--- config.mk ---
export PLATFORM = asap7
export DESIGN_NAME = delaygen_mc
export DESIGN_NICKNAME = d
export VERILOG_FILES = /design/src/rtl/delaygen_pkg.sv /design/src/rtl/delaygen_ch.sv /design/src/rtl/delaygen_mc.sv
export SDC_FILE = /design/constraint.sdc
export NUM_CORES = 1
export LEC_CHECK = 0
export BUFFER_PORTS_ARGS = -buffer_cell BUFx2_ASAP7_75t_R
export CAP_MARGIN = 20
export CORE_MARGIN = 1
export CORE_UTILIZATION = 60
export CORNER = TC
export DETAILED_ROUTE_END_ITERATION = 7
export PLACE_DENSITY_LB_ADDON = 0.25
export RECOVER_POWER = 25
export SLEW_MARGIN = 20
export SYNTH_ARGS = -nofsm -noshare
export SYNTH_HDL_FRONTEND = slang
export SYNTH_SLANG_ARGS = --single-unit
--- constraint.sdc ---
# times in ps, capacitances in fF
create_clock -name clk -period 360 [get_ports clk]
set_input_delay 108 -clock clk [delete_from_list [all_inputs] [get_ports clk]]
set_output_delay 108 -clock clk [all_outputs]
set_load 0.5 [all_outputs]
--- src/rtl/delaygen_pkg.sv ---
// Shared types and defaults for the multi-channel delay generator.
package delaygen_pkg;

    typedef enum logic {StIdle, StRun} state_e;

    localparam int unsigned DefaultCntW = 16;

endpackage

--- src/rtl/delaygen_ch.sv ---
// One delay channel: latches a delay on start, counts it down, then pulses expire
// and sets a sticky out level; periodic mode reloads and keeps running.
module delaygen_ch
    import delaygen_pkg::*;
#(
    parameter int unsigned CNT_W     = DefaultCntW,
    parameter bit          RETRIGGER = 1'b1
) (
    input  logic             clk_i,
    input  logic             rst_i,
    input  logic             start_i,
    input  logic             stop_i,
    input  logic             periodic_i,
    input  logic [CNT_W-1:0] delay_i,
    output logic             busy_o,
    output logic             expire_o,
    output logic             out_o
);

    state_e             state_q;
    logic [CNT_W-1:0]   cnt_q;
    logic [CNT_W-1:0]   dly_q;
    logic               mode_q;
    logic               expire_q;
    logic               out_q;

    logic load;
    assign load = start_i && ((state_q == StIdle) || RETRIGGER);

    always_ff @(posedge clk_i) begin
        if (rst_i) begin
            state_q  <= StIdle;
            cnt_q    <= '0;
            dly_q    <= '0;
            mode_q   <= 1'b0;
            expire_q <= 1'b0;
            out_q    <= 1'b0;
        end else begin
            expire_q <= 1'b0;
            // Priority: stop, then (re)load, then counting/expiry.
            if (stop_i) begin
                state_q <= StIdle;
                cnt_q   <= '0;
                out_q   <= 1'b0;
            end else if (load) begin
                state_q <= StRun;
                cnt_q   <= delay_i;
                dly_q   <= delay_i;
                mode_q  <= periodic_i;
                out_q   <= 1'b0;
            end else if (state_q == StRun) begin
                if (cnt_q != '0) begin
                    cnt_q <= cnt_q - 1'b1;
                end else begin
                    expire_q <= 1'b1;
                    out_q    <= 1'b1;
                    if (mode_q) begin
                        cnt_q <= dly_q;
                    end else begin
                        state_q <= StIdle;
                    end
                end
            end
        end
    end

    assign busy_o   = (state_q == StRun);
    assign expire_o = expire_q;
    assign out_o    = out_q;

endmodule

--- src/rtl/delaygen_mc.sv ---
// Multi-channel programmable delay generator: NUM_CH independent delaygen_ch
// instances, each fed its own slice of the packed delay bus.
module delaygen_mc
    import delaygen_pkg::*;
#(
    parameter int unsigned NUM_CH    = 4,
    parameter int unsigned CNT_W     = DefaultCntW,
    parameter bit          RETRIGGER = 1'b1
) (
    input  logic                    clk,
    input  logic                    rst,
    input  logic [NUM_CH-1:0]       start,
    input  logic [NUM_CH-1:0]       stop,
    input  logic [NUM_CH-1:0]       periodic,
    input  logic [NUM_CH*CNT_W-1:0] delay,
    output logic [NUM_CH-1:0]       busy,
    output logic [NUM_CH-1:0]       expire,
    output logic [NUM_CH-1:0]       out
);

    for (genvar i = 0; i < NUM_CH; i++) begin : g_ch
        delaygen_ch #(
            .CNT_W     (CNT_W),
            .RETRIGGER (RETRIGGER)
        ) u_ch (
            .clk_i      (clk),
            .rst_i      (rst),
            .start_i    (start[i]),
            .stop_i     (stop[i]),
            .periodic_i (periodic[i]),
            .delay_i    (delay[i*CNT_W +: CNT_W]),
            .busy_o     (busy[i]),
            .expire_o   (expire[i]),
            .out_o      (out[i])
        );
    end

endmodule

==> flow_metrics.py <==
metrics = {
    "timing": {
        "fin_crit_sh": 0.8967,
        "setup_tns_ps": 0,
        "worstMarginPinSlew_ps": 144.1,
        "rsz0062_at_grt": "no",
        "fin_ws_ps": 37.18,
        "drv_slew": 0,
        "skew_ps": 6.311,
        "setup_viol": 0,
        "final-hold-violation-count": 0,
        "fmax_ghz": 3.098,
        "slew_headroom": 0.5496,
        "min_period_ps": 322.8,
    },
    "clock_tree": {
        "clockBufferDepth": 2,
        "cts_tree": "built",
        "post-cts-setup-buffers": 0,
        "path_clk_slew_ps": 17,
        "cts.sinks": 144,
        "holdBufCountCts": 0,
        "cts_made_buffers": 17,
        "cts_resized": 0,
        "clk_latency_ps": 85,
        "root_buffer": "BUFx4",
        "cts_max_level": 4,
    },
    "layout": {
        "syn2layout_area_growth_pct": 10.56,
        "final_net_count": 1085,
        "final_core_util": 0.6727,
        "layout-drive-gt1-share": 0.3971,
        "diodes": 0,
    },
    "placement": {
        "gp_congestion": 0.5966,
        "place.port_buffers": 89,
        "dp_worst_setup_slack_ps": 38.90,
        "dpl.hpwl_mm": 1.725,
    },
    "pwr": {
        "comb_power_share": 0.220,
        "internal_power_mw": 1.008,
        "power.density_mw_per_mm2": 10260,
        "clock_power_share": 0.393,
        "switching_share": 0.2648,
        "total_power_mw": 1.371,
        "p_switching_mw": 0.3629,
        "pwr-share-seq": 0.387,
        "p_leak_nw": 115.4,
        "ir_worst_vdd_mv": 3.776,
    },
    "outcome": {
        "status": "completed",
    },
    "route": {
        "wl_per_cell_um": 2.132,
        "drc": 0,
        "first_iter_violations": 174,
        "wl_mm": 2.396,
        "routed_via_density": 8.069,
        "vias": 9069,
        "ant_nets": 0,
        "drtPass1Iterations": 4,
    },
    "worst_setup_path": {
        "worstSetupPathType": "register to register",
        "r2r-start": "g_ch[3].u_ch.cnt_q[1]",
        "cp.arrival_ps": 392,
        "start_kind": "register",
        "path_cells": "AND5x2 > AND3x1 > AO21x1 > AND2x2 > AO221x2",
        "r2r_setup_slack_ps": 37,
        "worstPathRequired_ps": 429,
        "end_kind": "register",
        "rr_endpoint": "g_ch[3].u_ch.cnt_q[13]",
        "crit_fanout": 11,
        "slowest_stage": "DFFHQNx1",
        "r2r_cells": 5,
        "slowest_delay_ps": 70,
    },
    "synthesis": {
        "synth_area_um2": 120.9,
        "synth-seq-area-share": 0.3474,
        "yosysUniqueCellTypes": 41,
        "syn_inst": 937,
        "syn_avg_cell_area_um2": 0.1290,
        "synth_nets": 1015,
        "ys_ff_latch": 144,
        "ys_warn_count": 1,
    },
    "global_route": {
        "m3_usage": 0.2191,
        "track_usage": 0.1105,
        "grt_busiest_layer": "M2",
        "grt.m2_usage": 0.2610,
        "grt_pass1_vias": 8200,
        "overflow": 0,
        "grt_max_degree": 33,
        "grt_pass1_wl_mm": 3.832,
        "use_m4": 0.02719,
    },
    "die": {
        "initial_core_util": 0.6085,
        "dieWidth_um": 16.19,
        "die_y_um": 16.19,
        "core_area_um2": 198.6,
        "fp-row-count": 52,
        "fp.dieArea_um2": 262.2,
        "ioPinCount": 90,
    },
    "run": {
        "maxCapViolCount": 0,
    },
    "min_path": {
        "hold_path_depth": 3,
        "worstHoldStart": "delay[6]",
        "hold_path_end": "g_ch[0].u_ch.cnt_q[6]",
        "hold_class": "primary input to register",
    },
}
## cells by family after synthesis
family | count (synthesis) | share of synthesized area
and+or+nand+nor | 313 | 0.2451
AOI/OAI and AO/OA | 296 | 0.2800
xor gates and xnor gates | 39 | 0.05175
buffers and inverters | 145 | 0.07575
DFF | 144 | 0.3474
## Yosys cell counts
library cell / instances / share of area
AO32x1: 26 / 0.025
AND2x4: 1 / 0.0012
AND3x2: 2 / 0.0017
AO222x2: 1 / 0.0014
AND3x1: 60 / 0.043
BUFx3: 4 / 0.0029
NAND2x1: 94 / 0.068
OA33x2: 5 / 0.0060
INVx1: 74 / 0.027
NOR2x1: 52 / 0.038
DFFHQNx1: 144 / 0.35
AOI21x1: 32 / 0.031
AO22x1: 15 / 0.016
BUFx2: 55 / 0.033
AO21x1: 47 / 0.034
OA31x2: 2 / 0.0036
AO221x2: 7 / 0.0093
OR2x2: 14 / 0.010
BUFx6f: 7 / 0.0084
AOI211x1: 2 / 0.0029
AND4x2: 4 / 0.0039
AND5x1: 8 / 0.0077
NAND2x2: 1 / 0.0012
OR3x2: 2 / 0.0017
XOR2x2: 6 / 0.0080
AO32x2: 1 / 0.0011
OAI21x1: 18 / 0.017
XNOR2x2: 33 / 0.044
AND4x1: 24 / 0.020
OAI22x1: 1 / 0.0012
OA21x2: 42 / 0.035
BUFx4f: 2 / 0.0019
BUFx4: 3 / 0.0025
AND2x2: 32 / 0.023
AND5x2: 5 / 0.012
OA22x2: 3 / 0.0036
OR5x1: 7 / 0.0068
AO221x1: 4 / 0.0048
OR3x1: 5 / 0.0036
OA211x2: 90 / 0.087
NAND3x1: 2 / 0.0027
## cell usage in the layout (no fill, tap or decap), types with 3 or more instances in the layout
| master | instances |
|---|---|
| AND2x2 | 32 |
| AND3x1 | 60 |
| AND4x1 | 24 |
| AND4x2 | 4 |
| AND5x1 | 8 |
| AND5x2 | 5 |
| AO21x1 | 47 |
| AO221x1 | 4 |
| AO221x2 | 7 |
| AO22x1 | 15 |
| AO32x1 | 26 |
| AOI21x1 | 32 |
| BUFx10 | 17 |
| BUFx2 | 95 |
| BUFx24 | 4 |
| BUFx3 | 29 |
| BUFx4f | 4 |
| DFFHQNx1 | 144 |
| INVx1 | 74 |
| NAND2x1 | 94 |
| NOR2x1 | 52 |
| OA211x2 | 90 |
| OA21x2 | 42 |
| OA22x2 | 3 |
| OA33x2 | 5 |
| OAI21x1 | 18 |
| OR2x2 | 14 |
| OR3x1 | 5 |
| OR5x1 | 7 |
| XNOR2x2 | 33 |
| XOR2x2 | 6 |
## sequential cells by signal (all words and copies together) (netlist names)
signal,count
g_ch.u_ch.cnt_q,64
g_ch.u_ch.out_o,4
g_ch.u_ch.expire_o,4
g_ch.u_ch.busy_o,4
g_ch.u_ch.dly_q,64
g_ch.u_ch.mode_q,4
## final cells by class
| type | count | area [um2] |
|---|---|---|
| multi-input cells | 648 | 69.72 |
| flip-flops and latches | 144 | 41.99 |
| repair buffers | 122 | 9.390 |
| clock inverters | 3 | 0.2479 |
| well taps | 104 | 3.033 |
| fillers | 1037 | 65.01 |
| clock buffers | 29 | 6.007 |
| inverters | 74 | 3.237 |
## worst max-delay path by stage
stage / to / depth (start not counted) / from / slack, ps
CTS: g_ch[3].u_ch.cnt_q[10] / 5 / g_ch[3].u_ch.cnt_q[3] / 41
floorplan: g_ch[1].u_ch.dly_q[11] / 5 / stop[1] / 74
detailed placement: g_ch[3].u_ch.cnt_q[13] / 5 / g_ch[3].u_ch.cnt_q[3] / 39
finish: g_ch[3].u_ch.cnt_q[13] / 5 / g_ch[3].u_ch.cnt_q[1] / 37
global placement: g_ch[3].u_ch.cnt_q[13] / 5 / g_ch[3].u_ch.cnt_q[1] / 44
global route: g_ch[3].u_ch.cnt_q[13] / 5 / g_ch[3].u_ch.cnt_q[3] / 30
## layer usage
layer / share of wire / vias up / wire [um]
M1: - / 3507 / -
M2: 0.39 / 4921 / 930
M3: 0.49 / 567 / 1163
M4: 0.098 / 74 / 235
M5: 0.028 / 0 / 68
M6: 0 / 0 / 0
M7: 0 / - / 0
## power by group through the flow
stage | registers (mW) | logic [mW] | clock network (mW)
final | 0.531 | 0.301 | 0.538
after detailed placement | 0.545 | 0.299 | 0
after global routing | 0.532 | 0.314 | 0.556
after CTS | 0.531 | 0.300 | 0.541
after floorplan | 0.541 | 0.265 | 0
after global placement | 0.545 | 0.298 | 0
## stage by stage
| stage | instances | area, um2 | hold slack, ps |
|---|---|---|---|
| 2_1_floorplan | 937 | 120.9 | 63.72 |
| 3_3_place_gp | 1092 | 127.4 | 65.65 |
| 3_5_place_dp | 1092 | 127.4 | 66.75 |
| 4_1_cts | 1124 | 133.7 | 47.12 |
| 5_1_grt | 1124 | 133.6 | 44.18 |
| 6_report | 1124 | 133.6 | 49.30 |
## worst max-delay path, delay by kind of cell (launching register included)
family          cells  cell delay, ps
flops               1              70
simple gates        3             153
compound gates      2              82
Note: power is estimated with default switching activity, not from simulation.
